## src/rtl/il_bank_scheduler.sv

```systemverilog
// il_bank_scheduler
// Ping-pong bank scheduler for the turbo-code interleaver. Incoming code
// blocks of two sizes fill interleaver RAM bank 0 and bank 1 alternately,
// using linear write addresses. Each full bank is then drained with linear
// read addresses, and the downstream pi tables permute them.
//
// Ports:
//   clk, reset            clock; asynchronous active-high reset
//   CRC_start             first bit of a block is present this cycle
//   CRC_blocksize         block size (0: SMALL_K, 1: LARGE_K), taken with an accepted start
//   data_valid            one input bit is present this cycle
//   in_ready              the current write bank is empty and a new block may start
//   wr_en/wr_bank/wr_addr/wr_size   write strobe, bank, linear index, block size
//   rd_en/rd_bank/rd_addr/rd_size   read strobe, bank, linear index, block size
//   data_ready            RAM read data valid (rd_en delayed by one cycle)
//   done                  pulse that comes with the last data_ready of a block
//   drop_err              pulse: a CRC_start arrived that could not be accepted
//   bank_full[1:0]        per bank, FULL or DRAINING
module il_bank_scheduler #(
    parameter int SMALL_K = 1056,
    parameter int LARGE_K = 6144,
    parameter int AW      = 13
) (
    input  logic          clk,
    input  logic          reset,
    input  logic          CRC_start,
    input  logic          CRC_blocksize,
    input  logic          data_valid,
    output logic          in_ready,
    output logic          wr_en,
    output logic          wr_bank,
    output logic [AW-1:0] wr_addr,
    output logic          wr_size,
    output logic          rd_en,
    output logic          rd_bank,
    output logic [AW-1:0] rd_addr,
    output logic          rd_size,
    output logic          data_ready,
    output logic          done,
    output logic          drop_err,
    output logic [1:0]    bank_full
);

    typedef enum logic [1:0] {B_EMPTY, B_FILLING, B_FULL, B_DRAINING} bank_state_t;
    typedef enum logic {W_IDLE, W_FILL} w_state_t;
    typedef enum logic {R_IDLE, R_DRAIN} r_state_t;

    localparam logic [AW-1:0] SMALL_LAST = AW'(SMALL_K - 1);
    localparam logic [AW-1:0] LARGE_LAST = AW'(LARGE_K - 1);

    function automatic logic [AW-1:0] last_index(input logic size);
        return size ? LARGE_LAST : SMALL_LAST;
    endfunction

    w_state_t      w_state_reg, w_state_next;
    r_state_t      r_state_reg, r_state_next;
    logic          wptr_reg, wptr_next;
    logic          rptr_reg, rptr_next;
    logic [AW-1:0] wcnt_reg, wcnt_next;
    logic [AW-1:0] rcnt_reg, rcnt_next;
    // Last address and size driven, so the outputs can hold them while idle.
    logic [AW-1:0] wr_addr_reg, rd_addr_reg;
    logic          wr_size_reg, rd_size_reg;
    logic          data_ready_reg, done_reg;

    // Bank transition events, raised by the two FSMs for bank[wptr]/bank[rptr].
    logic          w_start, w_last, r_start, r_last;
    logic [1:0]    bank_empty, bank_ready, bank_size;

    genvar gi;
    generate
        for (gi = 0; gi < 2; gi++) begin : g_bank
            bank_state_t state_reg;
            logic        size_reg;

            // The writer only touches EMPTY/FILLING banks and the reader only
            // touches FULL/DRAINING banks, so at most one event hits a bank per cycle.
            always_ff @(posedge clk or posedge reset) begin
                if (reset) begin
                    state_reg <= B_EMPTY;
                    size_reg  <= 1'b0;
                end else if (w_start && wptr_reg == 1'(gi)) begin
                    state_reg <= B_FILLING;
                    size_reg  <= CRC_blocksize;
                end else if (w_last && wptr_reg == 1'(gi)) begin
                    state_reg <= B_FULL;
                end else if (r_start && rptr_reg == 1'(gi)) begin
                    state_reg <= B_DRAINING;
                end else if (r_last && rptr_reg == 1'(gi)) begin
                    state_reg <= B_EMPTY;
                end
            end

            assign bank_empty[gi] = (state_reg == B_EMPTY);
            assign bank_ready[gi] = (state_reg == B_FULL);
            assign bank_full[gi]  = (state_reg == B_FULL) || (state_reg == B_DRAINING);
            assign bank_size[gi]  = size_reg;
        end
    endgenerate

    // Write side: the accepting cycle already writes address 0.
    always_comb begin
        w_state_next = w_state_reg;
        wptr_next    = wptr_reg;
        wcnt_next    = wcnt_reg;
        in_ready     = 1'b0;
        wr_en        = 1'b0;
        wr_addr      = wr_addr_reg;
        wr_size      = wr_size_reg;
        w_start      = 1'b0;
        w_last       = 1'b0;
        case (w_state_reg)
            W_IDLE: begin
                in_ready = bank_empty[wptr_reg];
                if (CRC_start && bank_empty[wptr_reg]) begin
                    w_start      = 1'b1;
                    wr_en        = 1'b1;
                    wr_addr      = '0;
                    wr_size      = CRC_blocksize;
                    wcnt_next    = AW'(1);
                    w_state_next = W_FILL;
                end
            end
            W_FILL: begin
                wr_en   = data_valid;
                wr_addr = wcnt_reg;
                wr_size = bank_size[wptr_reg];
                if (data_valid) begin
                    if (wcnt_reg == last_index(bank_size[wptr_reg])) begin
                        w_last       = 1'b1;
                        wcnt_next    = '0;
                        wptr_next    = ~wptr_reg;
                        w_state_next = W_IDLE;
                    end else begin
                        wcnt_next = wcnt_reg + AW'(1);
                    end
                end
            end
        endcase
        // in_ready is low throughout W_FILL, so this also covers a start mid-block.
        drop_err = CRC_start && !in_ready;
    end

    // Read side: the cycle that sees a FULL bank reads address 0, so
    // back-to-back full banks drain without a gap.
    always_comb begin
        r_state_next = r_state_reg;
        rptr_next    = rptr_reg;
        rcnt_next    = rcnt_reg;
        rd_en        = 1'b0;
        rd_addr      = rd_addr_reg;
        rd_size      = rd_size_reg;
        r_start      = 1'b0;
        r_last       = 1'b0;
        case (r_state_reg)
            R_IDLE: begin
                if (bank_ready[rptr_reg]) begin
                    r_start      = 1'b1;
                    rd_en        = 1'b1;
                    rd_addr      = '0;
                    rd_size      = bank_size[rptr_reg];
                    rcnt_next    = AW'(1);
                    r_state_next = R_DRAIN;
                end
            end
            R_DRAIN: begin
                rd_en   = 1'b1;
                rd_addr = rcnt_reg;
                rd_size = bank_size[rptr_reg];
                if (rcnt_reg == last_index(bank_size[rptr_reg])) begin
                    r_last       = 1'b1;
                    rcnt_next    = '0;
                    rptr_next    = ~rptr_reg;
                    r_state_next = R_IDLE;
                end else begin
                    rcnt_next = rcnt_reg + AW'(1);
                end
            end
        endcase
    end

    always_ff @(posedge clk or posedge reset) begin
        if (reset) begin
            w_state_reg    <= W_IDLE;
            r_state_reg    <= R_IDLE;
            wptr_reg       <= 1'b0;
            rptr_reg       <= 1'b0;
            wcnt_reg       <= '0;
            rcnt_reg       <= '0;
            wr_addr_reg    <= '0;
            rd_addr_reg    <= '0;
            wr_size_reg    <= 1'b0;
            rd_size_reg    <= 1'b0;
            data_ready_reg <= 1'b0;
            done_reg       <= 1'b0;
        end else begin
            w_state_reg    <= w_state_next;
            r_state_reg    <= r_state_next;
            wptr_reg       <= wptr_next;
            rptr_reg       <= rptr_next;
            wcnt_reg       <= wcnt_next;
            rcnt_reg       <= rcnt_next;
            wr_addr_reg    <= wr_addr;
            rd_addr_reg    <= rd_addr;
            wr_size_reg    <= wr_size;
            rd_size_reg    <= rd_size;
            data_ready_reg <= rd_en;
            done_reg       <= r_last;
        end
    end

    assign wr_bank    = wptr_reg;
    assign rd_bank    = rptr_reg;
    assign data_ready = data_ready_reg;
    assign done       = done_reg;

endmodule
```

## config.mk

```make
export PLATFORM = ihp-sg13g2
export DESIGN_NAME = il_bank_scheduler
export DESIGN_NICKNAME = d
export VERILOG_FILES = /design/src/rtl/il_bank_scheduler.sv
export SDC_FILE = /design/constraint.sdc
export NUM_CORES = 1
export LEC_CHECK = 0
export BUFFER_PORTS_ARGS = -buffer_cell sg13g2_buf_2
export CORE_UTILIZATION = 60
export CTS_CLUSTER_DIAMETER = 100
export DETAILED_ROUTE_END_ITERATION = 6
export PLACE_DENSITY_LB_ADDON = 0.05
export RECOVER_POWER = 25
export SETUP_SLACK_MARGIN = 0.3
export SYNTH_ARGS = -nofsm -noshare
export SYNTH_HDL_FRONTEND = slang
export SYNTH_SLANG_ARGS = --single-unit
```

## constraint.sdc

```tcl
create_clock -name clk -period 4.25 [get_ports clk]
set_clock_uncertainty 0.15 [all_clocks]
set_input_delay 0.425 -clock clk [delete_from_list [all_inputs] [get_ports clk]]
set_output_delay 0.425 -clock clk [all_outputs]
set_load 0.02 [all_outputs]
```

==> results of run 1 <==
[path summary, 6_finish.rpt]
| check | slack [ns] | endpoint |
|---|---|---|
| worst max-delay path | 2.03 | rd_addr[7] |
| worst min-delay path | 0.15 | wr_size_reg |
| worst max register to register | 2.71 | wcnt_reg[10] |
| worst min register to register | 0.15 | rd_addr_reg[8] |
| max in group asynchronous | 2.87 | g_bank[1].size_reg |
| min in group asynchronous | 0.28 | rd_addr_reg[2] |
[cell type report]
| cell class | count | area [um2] |
|---|---|---|
| multi-input combinational | 210 | 2120 |
| clock inverter | 14 | 76.2 |
| clock buffer | 17 | 392 |
| sequential | 66 | 3230 |
| inverter | 33 | 180 |
| timing repair buffer | 68 | 570 |
| fill | 424 | 2600 |
[metal layers]
metal / global-route usage / share of wire / up-vias
Metal5: 0 / 0 / -
Metal4: 0 / 0.021 / 0
Metal3: 0.115 / 0.43 / 30
Metal2: 0.201 / 0.55 / 1117
Metal1: - / - / 1319
[worst max-delay path: cells and delay by family (launching register included)]
kind,cells,cell delay (ns)
AND/OR/NAND/NOR,3,0.56
buffers and inverters,3,0.43
AO/OA/AOI/OAI,1,0.10
flip-flops,1,0.23
[cells in the mapped netlist]
library cell	count
nand2_1	42
nand4_1	6
nand3_1	12
xnor2_1	9
and3_1	2
or2_1	3
or4_1	5
nor2_1	15
mux2_1	9
nor4_1	5
buf_2	1
or3_1	2
buf_4	1
a22oi_1	22
and2_1	7
xor2_1	8
and4_1	7
dfrbpq_1	66
nand2b_1	6
o21ai_1	34
buf_8	2
inv_1	33
buf_1	14
nor3_1	5
a21oi_1	6
nor2b_1	5
[kinds of logic (layout without fill, tap and decap cells)]
kind of cell	after synthesis	count (layout)	share of synthesized area
simple gates	122	122	0.194
flops	66	66	0.567
compound gates	62	62	0.106
buf+inv	51	132	0.0618
xor+xnor	17	17	0.0433
mux	9	9	0.0286
[power groups by stage]
| stage | combinational [mW] | sequential, mW | clock, mW |
|---|---|---|---|
| after floorplan | 0.00628 | 0.816 | 0 |
| after global placement | 0.0119 | 0.815 | 0 |
| after detailed placement | 0.0122 | 0.815 | 0 |
| after CTS | 0.0122 | 0.807 | 0.478 |
| after global routing | 0.0134 | 0.806 | 0.506 |
| final | 0.0120 | 0.807 | 0.469 |
==> results by group, run 1 <==
Route
  – DRT antenna net count: 0
  – Iteration-0 DRC Markers: 156
  – Routed vias/inst: 6.04
  – Via count: 2466
  – Wire per inst: 22.3 um
  – Drt pass-1 iters: 4
  – Number of remaining DRC errors: 0
  – WL Metal2: 5030 um
  – WL Metal4: 187 um
  – Metal3 wire length: 3860 um
  – Drt total wl: 9080 um

Setup path
  – FF-to-FF Start: g_bank[0].state_reg[1]
  – CP Max Fanout: 8
  – Crit path launch: rd_bank
  – CP arrival: 1.65 ns
  – CP peak stage delay: 0.41 ns
  – Path type of the worst setup path: reg2out
  – Worst path slowest cell: nor3_1
  – Crit-path cells: nand2b_1 -> nor2_1 -> nor3_1 -> buf_1 -> a22oi_1 -> inv_1 -> buf_2
  – Critical Path RT: 3.67 ns
  – Worst setup SP type: flop
  – CP endpoint kind: output pin
  – R2R cell count: 5

Clock network
  – CTS HTree Levels: 4
  – Total CTS buffers: 17
  – CTS Hold Bufs: 0
  – # clock sinks: 66
  – Clk root buf: buf_4
  – Clk slew on worst S/H paths: 0.03 ns
  – Setup Fix Bufs, Post-CTS: 0
  – Clock tree buffer depth: 2
  – CTS tree: done
  – Gates resized, CTS repair: 0
  – Worst-Skew Late Latency: 0.33 ns

Power and ir drop
  – Sw power: 185 uW
  – Switching power share of the total: 0.144
  – Comb power frac: 0.009
  – Pwr Total: 1.29 mW
  – Power per cell area: 196 nW/um2
  – VDD IR-drop max: 1.27 mV
  – Clk pwr share: 0.364
  – Internal power: 1.10 mW
  – Sequential share of power: 0.627
  – Pleak: 201 nW

Timing
  – Worst Slack Setup Final: 2.03 ns
  – Unrepaired setup endpoints after global routing: false
  – Fin. Hold Viols: 0
  – Max-fanout violation count: 1
  – Setup TNS Final: 0 ns
  – F_max: 0.450 GHz
  – Worst hold slack: 0.146 ns
  – Final min period: 2.22 ns
  – Worst slew margin: 0.793
  – Final setup viols: 0
  – Measured slew at the worst slew-check pin: 0.519 ns
  – Tcrit/Tclk final: 0.523
  – Pins Over Slew Limit: 0

Global route
  – All-layer global routing usage: 0.0763
  – First-pass GRT wire length: 15200 um
  – Largest net degree at the start of global routing: 17
  – GRT Residual Overflow: 0
  – Initial antenna violation count: 0
  – Vias in the first global route: 2501

Floorplanning
  – Die H: 132 um
  – Die ar.: 17500 um2
  – Starting Density: 0.622
  – # rows: 25
  – Core Region: 9160 um2
  – N_taps: 0
  – # IOs: 43
  – Die X: 132 um

Finish
  – Non-Filler Instances: 408
  – Nets@finish: 401
  – Antenna cells: 0
  – Final core utilization: 0.717
  – P&R area growth vs syn: 15.2%
  – Most frequent cells in the layout: dfrbpq_1, inv_1, nand2_1, buf_2, o21ai_1
  – Fraction of layout cells with a size suffix above 1: 0.145
  – Most common cell after layout, fill and taps aside: dfrbpq_1
  – Design area: 6570 um2

Placed design
  – I/O Buffers: 42
  – Dpl cells: 377
  – Placed Area: 6100 um2
  – Final RePlAce weighted congestion: 0.469
  – Place WS: 2.38 ns
  – HPWL after detailed placement: 6710 um

Synthesis
  – Synth area leaders: dfrbpq_1, o21ai_1, nand2_1, a22oi_1, inv_1
  – Synth top area share: 0.567
  – Largest area contributor in the netlist: dfrbpq_1
  – Post-synthesis sequential area ratio: 0.567
  – Number of synthesis warnings: 1
  – Syn_nets: 332
  – Post-Synthesis Cell Area: 5700 um2
  – Gate Count Post-Synth: 327
  – Synth cell types: 26
  – Post-Syn Area per Cell: 17.4 um2
  – FF+latch count, synth: 66

Min path
  – Hold_sp: CRC_blocksize
  – Hold Path Class: in2reg
  – Hold Path Depth: 3

Run status
  – Outcome: finished with violations
  – Failing checks: fanout limit

Job
  – Max-cap viol count: 0
Power figures use the tool's default switching activity.
==> run 2, diff against run 1 <==
--- a/config.mk
+++ b/config.mk
@@ -6,7 +6,7 @@
 export NUM_CORES = 1
 export LEC_CHECK = 0
 export BUFFER_PORTS_ARGS = -buffer_cell sg13g2_buf_2
-export CORE_UTILIZATION = 60
+export CORE_UTILIZATION = 57
 export CTS_CLUSTER_DIAMETER = 100
 export DETAILED_ROUTE_END_ITERATION = 6
 export PLACE_DENSITY_LB_ADDON = 0.05
==> constraint.sdc (replaced) <==
create_clock -name clk -period 2.25 [get_ports clk]
set_clock_uncertainty 0.15 [all_clocks]
set_input_delay 0.225 -clock clk [delete_from_list [all_inputs] [get_ports clk]]
set_output_delay 0.225 -clock clk [all_outputs]
set_load 0.02 [all_outputs]
==> results by group, run 2 (same netlist as run 1, synthesis figures left out) <==
Min path
  – Hold Path Class: in2async

Route
  – Drt total wl: 9740 um
  – Metal3 wire length: 3890 um
  – Routed vias/inst: 6.08
  – Wire per inst: 23.3 um
  – DRT antenna net count: 0
  – WL Metal4: 340 um
  – Number of remaining DRC errors: 0
  – Via count: 2543
  – Drt pass-1 iters: 4
  – Iteration-0 DRC Markers: 218
  – Highest Signal Layer: Metal5
  – WL Metal2: 5480 um

Power and ir drop
  – Sequential share of power: 0.624
  – Clk pwr share: 0.365
  – Pleak: 232 nW
  – Internal power: 2.09 mW
  – Sw power: 357 uW
  – Power per cell area: 366 nW/um2
  – Comb power frac: 0.010
  – Switching power share of the total: 0.146
  – VDD IR-drop max: 4.76 mV

Setup path
  – Worst setup SP type: flop
  – CP arrival: 1.44 ns
  – CP Max Fanout: 8
  – CP endpoint kind: output pin
  – Critical Path RT: 1.88 ns
  – Path type of the worst setup path: reg2out

Floorplanning
  – # rows: 26
  – Die ar.: 18200 um2
  – Die H: 135 um
  – N_taps: 0
  – # IOs: 43
  – Starting Density: 0.584
  – Core Region: 9770 um2
  – Die X: 135 um

Global route
  – Initial antenna violation count: 0
  – First-pass GRT wire length: 15600 um
  – GRT Residual Overflow: 0
  – Vias in the first global route: 2509
  – All-layer global routing usage: 0.0784
  – Largest net degree at the start of global routing: 17

Finish
  – Design area: 6670 um2
  – Multi-input combinational cell area: 2120 um2
  – # fillers: 473
  – Nets@finish: 411
  – Most common cell after layout, fill and taps aside: dfrbpq_1
  – P&R area growth vs syn: 17.0%
  – Antenna cells: 0
  – Fraction of layout cells with a size suffix above 1: 0.153
  – FF+latch area: 3230 um2
  – Most frequent cells in the layout: dfrbpq_1, inv_1, buf_2

Clock network
  – CTS tree: done
  – Total CTS buffers: 17
  – Clk root buf: buf_4
  – Worst-Skew Late Latency: 0.33 ns
  – CTS HTree Levels: 4
  – Clock tree buffer depth: 2
  – # clock sinks: 66
  – Clk slew on worst S/H paths: 0.03 ns

Timing
  – Max-fanout violation count: 1
  – Tcrit/Tclk final: 0.804
  – Setup TNS Final: 0 ns
  – Pins Over Slew Limit: 0
  – Unrepaired setup endpoints after global routing: false
  – Measured slew at the worst slew-check pin: 0.440 ns
  – Final min period: 1.81 ns
  – Fin. Hold Viols: 0
  – Worst slew margin: 0.825
  – F_max: 0.552 GHz
  – Final setup viols: 0

Run status
  – Outcome: finished with violations
  – Failing checks: fanout limit

Placed design
  – Placed Area: 6110 um2
  – I/O Buffers: 42
  – HPWL after detailed placement: 6940 um
  – Final RePlAce weighted congestion: 0.470

Job
  – Max-cap viol count: 0
==> run 2: what timing repair did <==
item,4_1_cts,5_1_grt
hold endpoints to repair,4,0
resized for setup,1,3
hold buffers,2,0
pin swaps,1,1
setup buffers,1,5
endpoints found under the setup margin,15,10
==> run 2: final cells by class <==
type | count | area share
sequential | 66 | 0.485
multi-input combinational | 210 | 0.318
timing repair buffer | 78 | 0.100
clock buffer | 17 | 0.0587
inverter | 33 | 0.0269
clock inverter | 14 | 0.0114
==> run 2: power by group through the flow <==
stage	combinational (mW)	clock (mW)	sequential, mW
6_report	0.0254	0.893	1.52
5_1_grt	0.0283	0.965	1.52
4_1_cts	0.0260	0.914	1.52
3_5_place_dp	0.0239	0	1.54
3_3_place_gp	0.0236	0	1.54
2_1_floorplan	0.0118	0	1.54
==> run 2: stage by stage <==
step	setup slack, ns	total power, mW	instances	hold slack (ns)	utilization
final	0.440	2.44	418	0.0717	0.683
after CTS	0.314	2.46	413	0.0784	0.679
after detailed placement	0.580	1.56	379	0.141	0.626
after global routing	0.318	2.52	418	0.0727	0.683
after floorplan	0.513	1.55	327	0.142	-
after global placement	0.574	1.56	379	0.140	0.626
==> run 2: layer usage <==
| layer | track usage | up-vias |
|---|---|---|
| Metal5 | 0 | - |
| Metal4 | 0 | 2 |
| Metal3 | 0.109 | 55 |
| Metal2 | 0.218 | 1150 |
| Metal1 | - | 1336 |
==> run 2: worst max-delay path, cell delays in order, from the launching register on <==
cell and delay [ns]:
dfrbpq_1 0.24, nand2b_1 0.11, nor2_1 0.05, nor3_2 0.21, buf_1 0.22, a22oi_1 0.11, inv_1 0.06, buf_2 0.10
==> run 2: final timing paths <==
kind / start / to / slack [ns] / cells past startpoint
max reg2reg: wr_bank / wcnt_reg[10] / 0.64 / 5
max: rd_bank / rd_addr[1] / 0.44 / 7
min reg2reg: wr_addr_reg[3] / wr_addr_reg[3] / 0.15 / 2
min in group clk: CRC_start / wcnt_reg[10] / 0.11 / 4
max in group asynchronous: reset / g_bank[0].state_reg[1] / 1.31 / 4
min: reset / rd_addr_reg[2] / 0.07 / 2
==> run 3, diff against run 2 <==
--- a/config.mk
+++ b/config.mk
@@ -5,8 +5,9 @@
 export SDC_FILE = /design/constraint.sdc
 export NUM_CORES = 1
 export LEC_CHECK = 0
+export ABC_AREA = 1
 export BUFFER_PORTS_ARGS = -buffer_cell sg13g2_buf_2
-export CORE_UTILIZATION = 57
+export CORE_UTILIZATION = 51
 export CTS_CLUSTER_DIAMETER = 100
 export DETAILED_ROUTE_END_ITERATION = 6
 export PLACE_DENSITY_LB_ADDON = 0.05
==> constraint.sdc (replaced) <==
create_clock -name clk -period 1.55 [get_ports clk]
set_clock_uncertainty 0.15 [all_clocks]
set_input_delay 0.155 -clock clk [delete_from_list [all_inputs] [get_ports clk]]
set_output_delay 0.155 -clock clk [all_outputs]
set_load 0.02 [all_outputs]
==> results by group, run 3 <==
Run status
  – Outcome: finished with violations
  – Failing checks: fanout limit, setup timing

Finish
  – Non-Filler Instances: 576
  – Antenna cells: 0
  – Design area: 8620 um2
  – P&R area growth vs syn: 54.1%
  – Most frequent cells in the layout: buf_1, dfrbpq_1, inv_1
  – Fraction of layout cells with a size suffix above 1: 0.354
  – # fillers: 385
  – Final core utilization: 0.811
  – Most common cell after layout, fill and taps aside: buf_1
  – Nets@finish: 568

Synthesis
  – Synth top area share: 0.578
  – Syn_nets: 363
  – Synth area leaders: dfrbpq_1, nand2_1, o21ai_1, inv_1, nor2_1
  – Gate Count Post-Synth: 358
  – FF+latch count, synth: 66
  – Post-synthesis sequential area ratio: 0.578
  – Post-Syn Area per Cell: 15.6 um2
  – Largest area contributor in the netlist: dfrbpq_1
  – Synth cell types: 25
  – Main flop type after synthesis: dfrbpq_1
  – Number of synthesis warnings: 1
  – Post-Synthesis Cell Area: 5590 um2
  – Post-synth top cells: nand2_1, dfrbpq_1, inv_1
  – Count leader, synth: nand2_1

Timing
  – Final min period: 1.60 ns
  – Worst hold slack: 0.0520 ns
  – Unrepaired setup endpoints after global routing: true
  – Tcrit/Tclk final: 1.03
  – Pins Over Slew Limit: 0
  – Worst slew margin: 0.903
  – Max-fanout violation count: 1
  – Fin. Hold Viols: 0
  – F_max: 0.626 GHz
  – Final setup viols: 11
  – Measured slew at the worst slew-check pin: 0.242 ns
  – Worst Slack Setup Final: -0.0462 ns
  – Setup TNS Final: -0.195 ns

Placed design
  – Place WS: 0.101 ns
  – Final RePlAce weighted congestion: 0.471
  – Dpl cells: 421
  – HPWL after detailed placement: 7660 um
  – I/O Buffers: 42
  – Placed Area: 6190 um2

Route
  – Drt total wl: 12900 um
  – WL Metal2: 7450 um
  – WL Metal4: 850 um
  – Number of remaining DRC errors: 0
  – Wire per inst: 22.4 um
  – Metal3 wire length: 4600 um
  – Routed vias/inst: 5.60
  – Iteration-0 DRC Markers: 316
  – DRT antenna net count: 0
  – Via count: 3225
  – Drt pass-1 iters: 4

Min path
  – Hold Path Class: in2reg

Setup path
  – Path type of the worst setup path: reg2out
  – Worst setup SP type: flop
  – Worst path slowest cell: dfrbpq_2
  – Crit-path cells: inv_4 -> nand3b_1 -> a21oi_2 -> buf_1 -> nand2_2 -> buf_2 -> nand2_2 -> buf_8 -> buf_8
  – CP arrival: 1.29 ns
  – CP peak stage delay: 0.20 ns
  – Critical Path RT: 1.24 ns
  – CP endpoint kind: output pin
  – CP Max Fanout: 4

Global route
  – Vias in the first global route: 3142
  – GRT Residual Overflow: 0
  – All-layer global routing usage: 0.0890
  – Initial antenna violation count: 0
  – First-pass GRT wire length: 19600 um
  – Largest net degree at the start of global routing: 17

Job
  – Max-cap viol count: 0

Clock network
  – Worst-Skew Late Latency: 0.34 ns
  – CTS HTree Levels: 4
  – Clk root buf: buf_4
  – CTS tree: done
  – Clk slew on worst S/H paths: 0.03 ns
  – # clock sinks: 66
  – Clock tree buffer depth: 2
  – Total CTS buffers: 17

Power and ir drop
  – VDD IR-drop max: 7.34 mV
  – Pwr Total: 4.29 mW
  – Power per cell area: 498 nW/um2
  – Pleak: 213 nW

Floorplanning
  – Die ar.: 19500 um2
  – # rows: 27
  – # IOs: 43
  – Die H: 140 um
  – N_taps: 0
  – Starting Density: 0.526
  – Core Region: 10600 um2
  – Die X: 140 um
==> run 3: path summary, 6_finish.rpt <==
kind	startpoint	endpoint	slack, ns	depth (start not counted)
max	wr_bank	wr_en	-0.05	9
min	CRC_start	wr_size_reg	0.05	6
max reg2reg	wr_bank	wcnt_reg[2]	-0.02	14
min reg2reg	wcnt_reg[10]	wcnt_reg[10]	0.14	2
max in group asynchronous	reset	rd_bank	0.84	4
min in group asynchronous	reset	rd_addr_reg[2]	0.10	3
==> run 3: logic make-up (layout without fill, tap and decap cells) <==
group / Yosys count / in the layout / synth area share
AO/OA/AOI/OAI: 65 / 65 / 0.109
multiplexers: 2 / 2 / 0.00649
AND/OR/NAND/NOR: 161 / 161 / 0.235
XOR/XNOR: 2 / 2 / 0.00519
buffers and inverters: 62 / 280 / 0.0665
flip-flops: 66 / 66 / 0.578
==> run 3: cell type report <==
cell class / instances / area, um2 / area share
inverters: 52 / 348 / 0.0404
clock inverters: 14 / 76.2 / 0.00884
flip-flops and latches: 66 / 3250 / 0.377
clock buffers: 18 / 399 / 0.0463
multi-input cells: 230 / 2280 / 0.265
repair buffers: 196 / 2260 / 0.262
==> run 3: timing repair <==
item / 4_1_cts / 5_1_grt
setup buffers: 90 / 32
gates resized for setup: 108 / 56
hold endpoints to repair: 3 / 0
hold buffers: 1 / 0
endpoints found under the setup margin: 58 / 68
pin swaps: 28 / 27
==> run 3: per-layer routing <==
| metal | part of all wire | global-route usage |
|---|---|---|
| Metal5 | 0 | 0 |
| Metal4 | 0.066 | 0.00383 |
| Metal3 | 0.36 | 0.112 |
| Metal2 | 0.58 | 0.259 |
==> run 3: power by group <==
group          internal, mW  total (mW)  switching (mW)
Combinational         0.209       0.476           0.267
Clock                 0.812        1.32           0.506
Sequential             2.42        2.50          0.0749
==> run 3: worst max-delay path, delay by kind of cell, from the launching register on <==
kind                   cells  cell delay [ns]
AND/OR/NAND/NOR            3             0.26
buffers and inverters      5             0.38
flip-flops                 1             0.20
AO/OA/AOI/OAI              1             0.11
